<file path="config.mk">
export PLATFORM = ihp-sg13g2
export DESIGN_NAME = seq_divider_flat
export DESIGN_NICKNAME = d
export VERILOG_FILES = /design/src/rtl/seq_divider_pkg.sv /design/src/rtl/seq_divider_if.sv /design/src/rtl/seq_divider_step.sv /design/src/rtl/seq_divider.sv /design/src/flat_wrapper.sv
export SDC_FILE = /design/constraint.sdc
export NUM_CORES = 1
export LEC_CHECK = 0
export BUFFER_PORTS_ARGS = -buffer_cell sg13g2_buf_2
export CAP_MARGIN = 30
export CELL_PAD_IN_SITES_DETAIL_PLACEMENT = 0
export CELL_PAD_IN_SITES_GLOBAL_PLACEMENT = 1
export CORE_MARGIN = 20
export CORE_UTILIZATION = 47
export CTS_CLUSTER_SIZE = 7
export DETAILED_ROUTE_END_ITERATION = 10
export GPL_TIMING_DRIVEN = 0
export MAX_ROUTING_LAYER = Metal4
export PLACE_DENSITY = 0.83
export SYNTH_ARGS = -nofsm -noshare
export SYNTH_HDL_FRONTEND = slang
export SYNTH_SLANG_ARGS = --single-unit
</file>
<file path="constraint.sdc">
create_clock -name clk -period 4.5 [get_ports clk]
set_input_delay 0.225 -clock clk [delete_from_list [all_inputs] [get_ports clk]]
set_output_delay 0.225 -clock clk [all_outputs]
set_load 0.05 [all_outputs]
</file>
<file path="src/rtl/seq_divider_pkg.sv">
// Shared constants and FSM encoding for the sequential restoring divider.
package seq_divider_pkg;

    // Default operand width; the 4-bit iteration counter limits this to 16.
    localparam int DEFAULT_N = 8;
    localparam int CNT_W     = 4;

    typedef enum logic [1:0] {
        IDLE = 2'b00,
        CALC = 2'b01,
        DONE = 2'b10
    } state_t;

endpackage

</file>
<file path="src/rtl/seq_divider_if.sv">
// Start/done request bus between a divider client (master) and the divider (slave).
interface seq_divider_if
    import seq_divider_pkg::*;
#(
    parameter int N = DEFAULT_N
) ();

    logic         start;
    logic [N-1:0] dividend;
    logic [N-1:0] divisor;
    logic         busy;
    logic         done;
    logic [N-1:0] quotient;
    logic [N-1:0] remainder;
    logic         div_by_zero;

    modport master (
        output start, dividend, divisor,
        input  busy, done, quotient, remainder, div_by_zero
    );

    modport slave (
        input  start, dividend, divisor,
        output busy, done, quotient, remainder, div_by_zero
    );

endinterface

</file>
<file path="src/rtl/seq_divider_step.sv">
// One restoring-division step: N+1-bit ripple trial subtract plus restore mux.
module seq_divider_step
    import seq_divider_pkg::*;
#(
    parameter int N = DEFAULT_N
) (
    input  logic [N:0]   s_i,   // shifted partial remainder {R, next dividend bit}
    input  logic [N-1:0] d_i,   // divisor
    output logic [N-1:0] r_o,   // next partial remainder (MSB is always zero, not kept)
    output logic         q_o    // quotient bit: 1 when the subtract did not borrow
);

    logic [N:0]   d_ext;
    logic [N+1:0] bw;
    logic [N-1:0] t;

    // Ripple borrow chain across all N+1 bits, then the low N difference bits.
    always_comb begin
        d_ext = {1'b0, d_i};
        bw    = '0;
        t     = '0;
        for (int i = 0; i <= N; i++) begin
            bw[i+1] = (~s_i[i] & d_ext[i]) | (~(s_i[i] ^ d_ext[i]) & bw[i]);
        end
        for (int i = 0; i < N; i++) begin
            t[i] = s_i[i] ^ d_ext[i] ^ bw[i];
        end
    end

    // No borrow keeps the difference; a borrow restores the shifted remainder.
    assign q_o = ~bw[N+1];
    assign r_o = bw[N+1] ? s_i[N-1:0] : t;

endmodule

</file>
<file path="src/rtl/seq_divider.sv">
// Sequential restoring divider: one quotient bit per clock, done pulse after N steps.
module seq_divider
    import seq_divider_pkg::*;
#(
    parameter int N = DEFAULT_N
) (
    input  logic          clk,
    input  logic          rst,
    seq_divider_if.slave  bus
);

    state_t             state_q, state_d;
    logic [CNT_W-1:0]   cnt_q, cnt_d;
    logic [N-1:0]       r_q, r_d;
    logic [N-1:0]       q_q, q_d;
    logic [N-1:0]       d_q, d_d;
    logic               dbz_q, dbz_d;

    logic [N-1:0]       step_r;
    logic               step_q;

    seq_divider_step #(.N(N)) u_step (
        .s_i ({r_q, q_q[N-1]}),
        .d_i (d_q),
        .r_o (step_r),
        .q_o (step_q)
    );

    // Next-state decode: load on accept, shift/step while calculating, then report.
    always_comb begin
        state_d = state_q;
        cnt_d   = cnt_q;
        r_d     = r_q;
        q_d     = q_q;
        d_d     = d_q;
        dbz_d   = dbz_q;
        case (state_q)
            IDLE: begin
                if (bus.start) begin
                    state_d = CALC;
                    cnt_d   = '0;
                    r_d     = '0;
                    q_d     = bus.dividend;
                    d_d     = bus.divisor;
                    dbz_d   = (bus.divisor == '0);
                end
            end
            CALC: begin
                r_d   = step_r;
                q_d   = {q_q[N-2:0], step_q};
                cnt_d = cnt_q + CNT_W'(1);
                if (cnt_q == CNT_W'(N-1)) begin
                    state_d = DONE;
                end
            end
            DONE: begin
                state_d = IDLE;
            end
            default: begin
                state_d = IDLE;
            end
        endcase
    end

    // State, counter and datapath registers, all cleared asynchronously.
    always_ff @(posedge clk or posedge rst) begin
        if (rst) begin
            state_q <= IDLE;
            cnt_q   <= '0;
            r_q     <= '0;
            q_q     <= '0;
            d_q     <= '0;
            dbz_q   <= 1'b0;
        end else begin
            state_q <= state_d;
            cnt_q   <= cnt_d;
            r_q     <= r_d;
            q_q     <= q_d;
            d_q     <= d_d;
            dbz_q   <= dbz_d;
        end
    end

    assign bus.busy        = (state_q == CALC);
    assign bus.done        = (state_q == DONE);
    assign bus.quotient    = q_q;
    assign bus.remainder   = r_q;
    assign bus.div_by_zero = dbz_q;

endmodule

</file>
<file path="src/flat_wrapper.sv">
// flat-port wrapper written by rule: the top's interface ports become plain ports
module seq_divider_flat import seq_divider_pkg::*;
#(
    parameter int N = DEFAULT_N
)
  (clk, rst, bus_start, bus_dividend, bus_divisor, bus_busy, bus_done, bus_quotient, bus_remainder, bus_div_by_zero);
  seq_divider_if #(.N(N)) bus_i ();
  input  logic clk;
  input  logic rst;
  input wire logic [$bits(bus_i.start)-1:0] bus_start;
  input wire logic [$bits(bus_i.dividend)-1:0] bus_dividend;
  input wire logic [$bits(bus_i.divisor)-1:0] bus_divisor;
  output wire logic [$bits(bus_i.busy)-1:0] bus_busy;
  output wire logic [$bits(bus_i.done)-1:0] bus_done;
  output wire logic [$bits(bus_i.quotient)-1:0] bus_quotient;
  output wire logic [$bits(bus_i.remainder)-1:0] bus_remainder;
  output wire logic [$bits(bus_i.div_by_zero)-1:0] bus_div_by_zero;
  assign bus_i.start = bus_start;
  assign bus_i.dividend = bus_dividend;
  assign bus_i.divisor = bus_divisor;
  assign bus_busy = bus_i.busy;
  assign bus_done = bus_i.done;
  assign bus_quotient = bus_i.quotient;
  assign bus_remainder = bus_i.remainder;
  assign bus_div_by_zero = bus_i.div_by_zero;
  seq_divider #(.N(N)) u_core (.clk(clk), .rst(rst), .bus(bus_i));
endmodule
</file>
==> results of run 1 <==
==> logic make-up after synthesis <==
| logic type | Yosys count | share of synthesized area [%] |
|---|---|---|
| AND/OR/NAND/NOR | 105 | 27.7 |
| AO/OA/AOI/OAI | 48 | 14.8 |
| XOR/XNOR | 5 | 2.12 |
| buffers and inverters | 29 | 7.26 |
| multiplexers | 7 | 3.76 |
| flip-flops | 31 | 44.4 |
==> worst max-delay path by stage <==
stage	startpoint	endpoint	slack, ns	cells after the start
6_report	u_core.bus.remainder[0]$_DFFE_PP0P_	u_core.bus.remainder[1]$_DFFE_PP0P_	2.59	10
5_1_grt	u_core.bus.remainder[0]$_DFFE_PP0P_	u_core.bus.remainder[1]$_DFFE_PP0P_	2.41	10
4_1_cts	u_core.bus.remainder[0]$_DFFE_PP0P_	u_core.bus.remainder[1]$_DFFE_PP0P_	2.59	10
3_5_place_dp	u_core.bus.remainder[0]$_DFFE_PP0P_	u_core.bus.remainder[1]$_DFFE_PP0P_	2.61	10
3_3_place_gp	u_core.bus.remainder[0]$_DFFE_PP0P_	u_core.bus.remainder[3]$_DFFE_PP0P_	2.80	9
2_1_floorplan	u_core.bus.remainder[0]$_DFFE_PP0P_	u_core.bus.remainder[5]$_DFFE_PP0P_	2.88	9
==> routing by layer <==
metal | global-route usage (%) | vias to the layer above | part of all wire [%]
Metal3 | 10.9 | 28 | 47
Metal4 | 0 | 0 | 2.0
Metal1 | - | 929 | -
Metal2 | 16.3 | 767 | 51
Metal5 | - | - | 0
==> where the power goes <==
group / total [mW] / switching [mW] / internal [mW]
clock: 0.141 / 0.0677 / 0.0736
sequential: 0.616 / 0.0681 / 0.548
combinational: 0.746 / 0.429 / 0.317
total: 1.50 / 0.565 / 0.938
==> synth_stat cells (5+ instances only) <==
cell,n
nand2_1,34
dfrbpq_1,31
inv_1,18
o21ai_1,18
a21oi_1,14
nand3_1,12
nor2_1,9
nor3_1,8
a21o_1,7
and2_1,7
nand2b_1,7
mux2_1,6
nand4_1,6
a221oi_1,5
nor2b_1,5
==> registers in the layout (all words and copies together) (netlist names) <==
| register | count |
|---|---|
| u_core.bus.div_by_zero | 1 |
| u_core.bus.quotient | 8 |
| u_core.bus.remainder | 8 |
| u_core.cnt_q | 4 |
| u_core.d_q | 8 |
| u_core.state_q | 2 |
==> critical path, cell delays in order, from the launching register on <==
cell and delay, ns:
dfrbpq_1 0.24, nand2b_1 0.10, a221oi_1 0.24, or3_1 0.16
buf_4 0.11, a221oi_1 0.08, nor4_2 0.30, buf_8 0.15
buf_1 0.17, a21o_1 0.15, nand3_1 0.07
==> metrics by stage <==
step                instance area [um^2]  hold WS, ns  std cells  total power [mW]  setup slack (ns)
floorplan                           3420        0.259        225              1.18              2.88
global placement                    3760        0.281        262              1.34              2.80
detailed placement                  3870        0.281        278              1.37              2.61
CTS                                 4010        0.156        288              1.51              2.59
global route                        4010        0.156        288              1.60              2.41
finish                              4010        0.169        288              1.50              2.59
==> area by class of cell <==
cell class                      instances  share of cell area, %
Sequential cell                        31                   37.9
Multi-Input combinational cell        165                   41.3
Clock inverter                          1                  0.136
Buffer                                 10                   3.57
Inverter                               19                   2.62
Clock buffer                            9                   3.26
Timing Repair Buffer                   53                   11.3
==> placed cells by master, fill, tap and decap left out <==
cell type	instances
or4_1	2
and3_1	1
and3_2	2
nor3_1	8
buf_2	37
inv_2	1
inv_1	19
nor4_2	1
a21oi_2	2
a21oi_1	14
and2_1	7
nand3_1	12
a21o_1	7
nand2_1	34
xor2_1	1
mux2_2	1
buf_4	12
nand2b_1	7
a221oi_1	5
nor2b_2	2
mux2_1	6
o21ai_1	18
buf_1	20
or2_1	2
a22oi_1	1
and4_1	1
nor4_1	4
xnor2_1	4
nand4_1	6
nor2b_1	5
or3_1	1
dfrbpq_1	31
nor2_1	9
buf_8	3
a21o_2	1
nand3b_1	1
==> impl_summary.log, run 1 <==
[metrics] outcome: completed
[metrics] CTS Hold Bufs: 0
[metrics] via-per-instance ratio: 5.99
[metrics] amount of wire on Metal4 after detailed routing: 139 um
[metrics] x dimension of the die: 125 um
[metrics] number of standard cells after synthesis: 225
[metrics] detailed-routed wire length on Metal3: 3260 um
[metrics] highest clock rate: 524 MHz
[metrics] Data arrival, critical path: 2.01 ns
[metrics] Worst Reg-to-Reg Cells: 10
[metrics] required time reported for the critical path endpoint: 4.60 ns
[metrics] Detail Placement HPWL: 5350 um
[metrics] Syn Nets: 244
[metrics] number of gates given a new drive strength after cts: 0
[metrics] number of clock buffers inserted by TritonCTS: 9
[metrics] largest clock skew in the final design: 0.00661 ns
[metrics] PD cells: 375 nW/um^2
[metrics] worst-case headroom to the max-slew limit: 74.9%
[metrics] count of nets after finishing: 308
[metrics] number of H-tree levels: 3
[metrics] Final Max Slew Viols: 0
[metrics] final hold viol count: 0
[metrics] MaxCap Viol Count: 0
[metrics] RSZ-0062 raised after global routing: no
[metrics] clock slew seen by the registers of the worst setup and hold paths: 0.04 ns
[metrics] die height: 125 um
[metrics] TritonCTS clock tree: built
[metrics] area leader, netlist: dfrbpq_1
[metrics] share of the yosys chip area belonging to registers: 44.4%
[metrics] sequential cell area: 1520 um^2
[metrics] ratio of final minimum period to clock period: 42.4%
[metrics] number of well taps: 0
[metrics] number of vias after detailed routing: 1724
[metrics] Filler cells: 382
[metrics] number of unique standard cell types used by synthesis: 35
[metrics] cell types with the largest area share after synthesis: dfrbpq_1, nand2_1, o21ai_1
[metrics] final period demand of the worst path: 1.91 ns
[metrics] number of iterations in the first detailed-routing pass: 4
[metrics] dominant register cell in the synthesized netlist: dfrbpq_1
[metrics] endpoints failing setup: 0
[metrics] post-layout utilization of the core: 59.5%
[metrics] Boundary Pins: 38
[metrics] maximum fanout along the worst path: 8
[metrics] source of the worst hold timing path: bus_divisor[3]
[metrics] Hold Crit Depth: 3
[metrics] Congestion Overflow GR: 0
[metrics] Antenna Cells: 0
[metrics] Iteration-0 DRC Markers: 76
[metrics] Post-Synthesis Mean Instance Area: 15.2 um^2
[metrics] post-CTS setup-driven buffer insertion count: 0
[metrics] # rows: 21
[metrics] final setup TNS: 0 ns
[metrics] synth-to-layout area growth: 17.2%
[metrics] total leakage power: 191 nW
[metrics] Worst-Margin Slew: 0.630 ns
[metrics] placeable core region: 6740 um^2
[metrics] combined area of all synthesized cells: 3420 um^2
[metrics] multi-input logic area: 1650 um^2
[metrics] Total GRT Usage: 9.24%
[metrics] #FFs+latches synth: 31
[metrics] Residual DRC: 0
[metrics] hold endpoint: u_core.d_q[3]$_DFFE_PP0P_
[metrics] worst-skew pair later-pin latency: 0.23 ns
[metrics] pins over their fanout limit: 0
[metrics] largest net degree at the start of global routing: 9
[metrics] FF-to-FF setup slack: 2.59 ns
[metrics] source of the worst register-to-register timing path: u_core.bus.remainder[0]$_DFFE_PP0P_
[metrics] layout cell share with drive strength beyond 1: 21.5%
[metrics] Max Buffers Root-to-Sink: 2
[metrics] Max IR drop VDD: 0.00280 V
[metrics] endpoint kind of the worst setup timing path: register
[metrics] effective utilization at floorplan: 50.7%
[metrics] vias in the first global route: 1829
[metrics] die outline area: 15700 um^2
[metrics] sum of routed wire length over all layers: 6980 um
[metrics] length of routed wiring on Metal2: 3580 um
[metrics] root buffer selected by CTS: buf_4
[metrics] residual antenna-violating net count after detailed routing: 0
[metrics] number of warnings printed during yosys synthesis: 1
[metrics] path type of the worst setup path: register to register
[metrics] worst hold path class: primary input to register
[metrics] share of the synthesized area in the top cell type: 44.4%
[metrics] routability congestion estimate from global placement: 0.639
[metrics] global-route wire length before repair: 11200 um
[metrics] mean routed wirelength per cell: 24.2 um
[metrics] Worst Setup Start Kind: register
[metrics] initial antenna violation count: 0
[metrics] number of sinks handled by clock tree synthesis: 31
[metrics] number of buffers added on ports: 37
[metrics] capture instance of the worst register-to-register path: u_core.bus.remainder[1]$_DFFE_PP0P_
(Power assumes the default switching activity.)
==> run 2, diff against run 1 <==
--- a/config.mk
+++ b/config.mk
@@ -10,12 +10,12 @@
 export CELL_PAD_IN_SITES_DETAIL_PLACEMENT = 0
 export CELL_PAD_IN_SITES_GLOBAL_PLACEMENT = 1
 export CORE_MARGIN = 20
-export CORE_UTILIZATION = 47
+export CORE_UTILIZATION = 44
 export CTS_CLUSTER_SIZE = 7
 export DETAILED_ROUTE_END_ITERATION = 10
 export GPL_TIMING_DRIVEN = 0
 export MAX_ROUTING_LAYER = Metal4
-export PLACE_DENSITY = 0.83
+export PLACE_DENSITY = 0.78
 export SYNTH_ARGS = -nofsm -noshare
 export SYNTH_HDL_FRONTEND = slang
 export SYNTH_SLANG_ARGS = --single-unit
==> constraint.sdc (replaced) <==
create_clock -name clk -period 1.9 [get_ports clk]
set_input_delay 0.095 -clock clk [delete_from_list [all_inputs] [get_ports clk]]
set_output_delay 0.095 -clock clk [all_outputs]
set_load 0.05 [all_outputs]
==> run 2 against run 1 <==
Register-to-register slack worse by 2.4 ns; sequential power up 140%; critical endpoint unchanged; critical path type unchanged; routed wire length up 1.0%; largest power group unchanged.
==> impl_summary.log, run 2 (same netlist as run 1, synthesis figures left out) <==
[metrics] sum of routed wire length over all layers: 7050 um
[metrics] effective utilization at floorplan: 46.8%
[metrics] pins over their fanout limit: 0
[metrics] Worst-Margin Slew: 0.571 ns
[metrics] path type of the worst setup path: register to register
[metrics] Detail Placement HPWL: 5480 um
[metrics] relative contribution of combinational cells to total power: 50.1%
[metrics] cell repeated most along the worst path: a221oi_1
[metrics] residual antenna-violating net count after detailed routing: 0
[metrics] # rows: 22
[metrics] part of the power in registers: 40.6%
[metrics] worst hold path class: primary input to register
[metrics] TritonCTS clock tree: built
[metrics] Total GRT Usage: 8.85%
[metrics] global-route wire length before repair: 11200 um
[metrics] Filler cells: 423
[metrics] Antenna Cells: 0
[metrics] number of well taps: 0
[metrics] CTS Hold Bufs: 0
[metrics] critical path cell sequence: nand2b_1, a221oi_1, buf_2, or3_1, buf_4, a221oi_1, nor4_2, buf_8, buf_1, a21o_1, nand3_1
[metrics] synth-to-layout area growth: 17.9%
[metrics] switching power of the nets: 1.35 mW
[metrics] worst-skew pair later-pin latency: 0.22 ns
[metrics] switching part of the total power: 37.5%
[metrics] number of buffers added on ports: 37
[metrics] die height: 128 um
[metrics] layout cell share with drive strength beyond 1: 21.6%
[metrics] root buffer selected by CTS: buf_4
[metrics] maximum fanout along the worst path: 8
[metrics] highest clock rate: 570 MHz
[metrics] source of the worst hold timing path: bus_divisor[3]
[metrics] Cell Int Power: 2.24 mW
[metrics] x dimension of the die: 128 um
[metrics] endpoint kind of the worst setup timing path: register
[metrics] worst-case headroom to the max-slew limit: 77.2%
[metrics] Boundary Pins: 38
[metrics] source of the worst register-to-register timing path: u_core.bus.remainder[0]$_DFFE_PP0P_
[metrics] Max IR drop VDD: 0.00482 V
[metrics] number of clock buffers inserted by TritonCTS: 9
[metrics] Data arrival, critical path: 1.85 ns
[metrics] mean routed wirelength per cell: 24.2 um
[metrics] largest clock skew in the final design: 0.00551 ns
[metrics] Max Buffers Root-to-Sink: 2
[metrics] via-per-instance ratio: 5.92
[metrics] initial antenna violation count: 0
[metrics] sequential cell area: 1520 um^2
[metrics] required time reported for the critical path endpoint: 1.99 ns
[metrics] number of vias after detailed routing: 1724
[metrics] number of iterations in the first detailed-routing pass: 4
[metrics] die outline area: 16400 um^2
[metrics] Post-Place Setup Slack: 0.00593 ns
[metrics] launch point of the worst path: u_core.bus.remainder[0]$_DFFE_PP0P_
[metrics] ratio of final minimum period to clock period: 92.3%
[metrics] outcome: completed
[metrics] number of H-tree levels: 3
[metrics] most frequent cells in the layout: buf_2, nand2_1, dfrbpq_1
[metrics] post-layout utilization of the core: 55.2%
[metrics] PD cells: 890 nW/um^2
[metrics] endpoints failing setup: 0
[metrics] largest net degree at the start of global routing: 9
[metrics] CP delay by family, top: buffers and inverters
[metrics] final period demand of the worst path: 1.75 ns
[metrics] Clk pwr share: 9.2%
[metrics] placeable core region: 7300 um^2
[metrics] count of nets after finishing: 311
[metrics] final hold viol count: 0
[metrics] Final Max Slew Viols: 0
[metrics] Congestion Overflow GR: 0
[metrics] total leakage power: 224 nW
[metrics] cell with the biggest individual delay on the critical path: dfrbpq_1
[metrics] highest cell delay on the worst timing path: 0.24 ns
[metrics] vias in the first global route: 1799
[metrics] multi-input logic area: 1650 um^2
[metrics] Residual DRC: 0
[metrics] number of sinks handled by clock tree synthesis: 31
[metrics] leading cell type in the layout, fill and taps excluded: buf_2
[metrics] Worst Setup Start Kind: register
[metrics] number of gates given a new drive strength after cts: 0
[metrics] clock slew seen by the registers of the worst setup and hold paths: 0.04 ns
[metrics] Iteration-0 DRC Markers: 61
[metrics] CP Buf/Inv Count: 4
[metrics] MaxCap Viol Count: 0
[metrics] routability congestion estimate from global placement: 0.618
[metrics] minimum setup slack in the final design: 0.146 ns
-- run 2: area by class of cell --
class | count | area share [%]
Clock buffer | 9 | 3.24
Sequential cell | 31 | 37.7
Buffer | 10 | 3.55
Clock inverter | 1 | 0.135
Inverter | 19 | 2.61
Multi-Input combinational cell | 165 | 41.0
Timing Repair Buffer | 56 | 11.8
-- run 2: worst min-delay path, stage by stage --
cell	delay, ns
buf_2	0.06
nand2_1	0.04
o21ai_1	0.04
-- run 2: repair_timing --
item / 4_1_cts / 5_1_grt
setup buffers: 0 / 3
pin swaps: 1 / 2
endpoints found under the setup margin: 1 / 5
endpoints found under the hold margin: 0 / 0
-- run 2: power groups by stage --
stage	registers [mW]	clock network [mW]	logic, mW
floorplan	1.67	0	1.12
global placement	1.49	0	1.70
detailed placement	1.47	0	1.77
CTS	1.46	0.341	1.78
global route	1.49	0.371	1.97
finish	1.46	0.332	1.80
-- run 2: per-layer routing --
layer   up-vias  wire length (um)  GRT usage [%]
Metal5        -                 0              -
Metal4        0               182              0
Metal3       21              3310           10.6
Metal2      767              3550           15.5
Metal1      936                 -              -
-- run 2: path summary, 6_finish.rpt --
kind | endpoint | slack (ns) | depth (start not counted)
setup reg to reg | u_core.bus.remainder[1]$_DFFE_PP0P_ | 0.15 | 11
min in group asynchronous | u_core.cnt_q[0]$_DFFE_PP0P_ | 0.36 | 4
setup / recovery | u_core.bus.remainder[1]$_DFFE_PP0P_ | 0.15 | 11
hold reg to reg | u_core.state_q[1]$_DFFE_PP0P_ | 0.29 | 1
hold / removal | u_core.d_q[3]$_DFFE_PP0P_ | 0.05 | 3
max in group asynchronous | u_core.cnt_q[3]$_DFFE_PP0P_ | 1.24 | 5
-- run 2: metrics by stage --
step | total power [mW] | hold WS [ns] | TNS (ns) | area (um^2) | cells
6_report | 3.59 | 0.0483 | 0 | 4030 | 291
5_1_grt | 3.84 | 0.0401 | -0.0218 | 4030 | 291
4_1_cts | 3.58 | 0.0315 | 0 | 4010 | 288
3_5_place_dp | 3.24 | 0.272 | 0 | 3870 | 278
3_3_place_gp | 3.19 | 0.264 | 0 | 3760 | 262
2_1_floorplan | 2.79 | 0.191 | 0 | 3420 | 225
==> run 3, diff against run 2 <==
--- a/config.mk
+++ b/config.mk
@@ -10,7 +10,7 @@
 export CELL_PAD_IN_SITES_DETAIL_PLACEMENT = 0
 export CELL_PAD_IN_SITES_GLOBAL_PLACEMENT = 1
 export CORE_MARGIN = 20
-export CORE_UTILIZATION = 44
+export CORE_UTILIZATION = 45
 export CTS_CLUSTER_SIZE = 7
 export DETAILED_ROUTE_END_ITERATION = 10
 export GPL_TIMING_DRIVEN = 0
@@ -18,4 +18,5 @@
 export PLACE_DENSITY = 0.78
 export SYNTH_ARGS = -nofsm -noshare
 export SYNTH_HDL_FRONTEND = slang
+export SYNTH_HIERARCHICAL = 1
 export SYNTH_SLANG_ARGS = --single-unit
==> constraint.sdc (replaced) <==
create_clock -name clk -period 1.9 [get_ports clk]
set_input_delay 0.095 -clock clk [delete_from_list [all_inputs] [get_ports clk]]
set_output_delay 0.095 -clock clk [all_outputs]
set_load 0.005 [all_outputs]
==> run 3 against run 2 <==
Die area grew 1.7%; routed wire length shrank 7.4%; critical path depth shrank 1; synthesized area grew 4.9%; via count shrank 9.2%; register-to-register slack gained 0.09 ns; setup slack gained 0.095 ns; maximum frequency grew 5.7%; flip-flop and latch count is the same.
==> impl_summary.log, run 3 <==
[metrics] Worst Setup Start Kind: register
[metrics] PD cells: 881 nW/um^2
[metrics] largest clock skew in the final design: 0.00271 ns
[metrics] number of vias after detailed routing: 1566
[metrics] worst-case headroom to the max-slew limit: 86.6%
[metrics] sum of routed wire length over all layers: 6530 um
[metrics] combined area of all synthesized cells: 3590 um^2
[metrics] endpoints failing setup: 0
[metrics] total leakage power: 226 nW
[metrics] initial antenna violation count: 0
[metrics] Detail Placement HPWL: 5170 um
[metrics] number of cells after detailed placement: 258
[metrics] synth cell count leaders: dfrbpq_1, mux2_1, inv_1, o21ai_1
[metrics] Hold Crit Depth: 2
[metrics] worst hold path class: primary input to register
[metrics] largest net degree at the start of global routing: 9
[metrics] count of nets after finishing: 288
[metrics] Data arrival, critical path: 1.77 ns
[metrics] via-per-instance ratio: 5.84
[metrics] x dimension of the die: 129 um
[metrics] maximum fanout along the worst path: 8
[metrics] number of gates given a new drive strength after cts: 0
[metrics] endpoint kind of the worst setup timing path: register
[metrics] number of iterations in the first detailed-routing pass: 4
[metrics] Post-Place Setup Slack: 0.285 ns
[metrics] outcome: completed
[metrics] placeable core region: 7380 um^2
[metrics] Total GRT Usage: 8.16%
[metrics] post-CTS setup-driven buffer insertion count: 0
[metrics] # rows: 22
[metrics] number of warnings printed during yosys synthesis: 5
[metrics] Filler cells: 421
[metrics] layout cell share with drive strength beyond 1: 22.0%
[metrics] CTS Hold Bufs: 0
[metrics] final setup TNS: 0 ns
[metrics] Worst Reg-to-Reg Cells: 10
[metrics] Iteration-0 DRC Markers: 72
[metrics] effective utilization at floorplan: 48.6%
[metrics] mean routed wirelength per cell: 24.4 um
[metrics] Syn Nets: 229
[metrics] MaxCap Viol Count: 0
[metrics] source of the worst register-to-register timing path: u_core/d_q[6]$_DFFE_PP0P_
[metrics] routability congestion estimate from global placement: 0.652
[metrics] dominant register cell in the synthesized netlist: dfrbpq_1
[metrics] highest clock rate: 603 MHz
[metrics] sequential cell area: 1520 um^2
[metrics] residual antenna-violating net count after detailed routing: 0
[metrics] number of clock buffers inserted by TritonCTS: 9
[metrics] global-route wire length before repair: 10500 um
[metrics] minimum setup slack in the final design: 0.241 ns
[metrics] ratio of final minimum period to clock period: 87.3%
[metrics] Congestion Overflow GR: 0
[metrics] source of the worst hold timing path: bus_divisor[0]
[metrics] leading cell type in the layout, fill and taps excluded: buf_2
[metrics] number of well taps: 0
[metrics] number of H-tree levels: 3
[metrics] final period demand of the worst path: 1.66 ns
[metrics] Residual DRC: 0
[metrics] post-route non-filler standard cell count: 268
[metrics] die outline area: 16700 um^2
[metrics] final hold viol count: 0
[metrics] Final Max Slew Viols: 0
[metrics] number of sinks handled by clock tree synthesis: 31
[metrics] multi-input logic area: 1800 um^2
[metrics] share of the synthesized area in the top cell type: 42.3%
[metrics] required time reported for the critical path endpoint: 2.01 ns
[metrics] number of unique standard cell types used by synthesis: 27
[metrics] synth-to-layout area growth: 15.4%
[metrics] number of standard cells after synthesis: 210
[metrics] TritonCTS clock tree: built
[metrics] clock slew seen by the registers of the worst setup and hold paths: 0.04 ns
[metrics] cell types with the largest area share after synthesis: dfrbpq_1, mux2_1, o21ai_1
[metrics] most frequent cells in the layout: buf_2, dfrbpq_1, mux2_1
[metrics] RSZ-0062 raised after global routing: no
[metrics] capture instance of the worst register-to-register path: u_core/bus.remainder[5]$_DFFE_PP0P_
[metrics] Antenna Cells: 0
[metrics] Post-Synthesis Mean Instance Area: 17.1 um^2
[metrics] Max Buffers Root-to-Sink: 2
[metrics] die height: 129 um
[metrics] pins over their fanout limit: 0
[metrics] path type of the worst setup path: register to register
[metrics] worst-skew pair later-pin latency: 0.22 ns
[metrics] leading cell type by number of instances after synthesis: dfrbpq_1
[metrics] share of the yosys chip area belonging to registers: 42.3%
[metrics] area leader, netlist: dfrbpq_1
[metrics] Boundary Pins: 38
[metrics] #FFs+latches synth: 31
[metrics] Worst-Margin Slew: 0.337 ns
[metrics] root buffer selected by CTS: buf_4
[metrics] Max IR drop VDD: 0.00458 V
[metrics] hold endpoint: u_core/d_q[0]$_DFFE_PP0P_
[metrics] FF-to-FF setup slack: 0.24 ns
[metrics] vias in the first global route: 1646
[metrics] number of buffers added on ports: 37
[run 3: final cells by class]
cell class / instances / area share (%)
repair buffers: 48 / 10.0
clock inverters: 1 / 0.131
flip-flops and latches: 31 / 36.7
plain buffers: 6 / 4.47
multi-input cells: 157 / 43.4
inverters: 16 / 2.10
clock buffers: 9 / 3.16
[run 3: logic make-up (layout without fill, tap and decap cells)]
logic type	count (synthesis)	count (layout)	share of synthesized area [%]
AOI/OAI and AO/OA	49	49	14.6
xor gates and xnor gates	11	11	4.45
buffers and inverters	22	80	7.58
DFF	31	31	42.3
muxes	24	24	12.1
and+or+nand+nor	73	73	18.9
[run 3: metal layers]
metal | routed length (um) | global-route usage (%)
Metal5 | 0 | -
Metal3 | 3010 | 9.94
Metal2 | 3520 | 14.0
Metal4 | 2 | 0
[run 3: where the power goes]
group          switching (mW)  total [mW]  internal, mW
registers               0.225        1.56          1.34
logic                   0.759        1.76          1.00
clock network           0.151       0.325         0.174
total                    1.14        3.65          2.51
[run 3: critical path, stage by stage (launching register included)]
cell and delay (ns):
dfrbpq_1 0.21, buf_1 0.17, nor2b_1 0.19, nand2b_1 0.12
o21ai_1 0.10, o21ai_1 0.12, nor2b_2 0.23, nand2_1 0.11
xnor2_1 0.12, and2_1 0.09, a21o_1 0.10
[run 3: how the worst max path moves through the flow]
stage                                              from                                   to  cells past startpoint
global route                  u_core/d_q[6]$_DFFE_PP0P_  u_core/bus.remainder[3]$_DFFE_PP0P_                     10
detailed placement            u_core/d_q[6]$_DFFE_PP0P_  u_core/bus.remainder[5]$_DFFE_PP0P_                     10
global placement              u_core/d_q[6]$_DFFE_PP0P_  u_core/bus.remainder[2]$_DFFE_PP0P_                      9
floorplan           u_core/bus.remainder[4]$_DFFE_PP0P_  u_core/bus.remainder[2]$_DFFE_PP0P_                      9
CTS                           u_core/d_q[6]$_DFFE_PP0P_  u_core/bus.remainder[5]$_DFFE_PP0P_                     10
finish                        u_core/d_q[6]$_DFFE_PP0P_  u_core/bus.remainder[5]$_DFFE_PP0P_                     10
[run 3: stage by stage]
step | instance area (um^2) | utilization [%] | power (mW) | hold slack, ns
after CTS | 4140 | 56.1 | 3.67 | 0.0604
after floorplan | 3590 | - | 2.90 | 0.224
after global placement | 3920 | 53.1 | 3.31 | 0.269
after global routing | 4140 | 56.1 | 3.91 | 0.0557
final | 4140 | 56.1 | 3.65 | 0.0716
after detailed placement | 4000 | 54.2 | 3.33 | 0.271
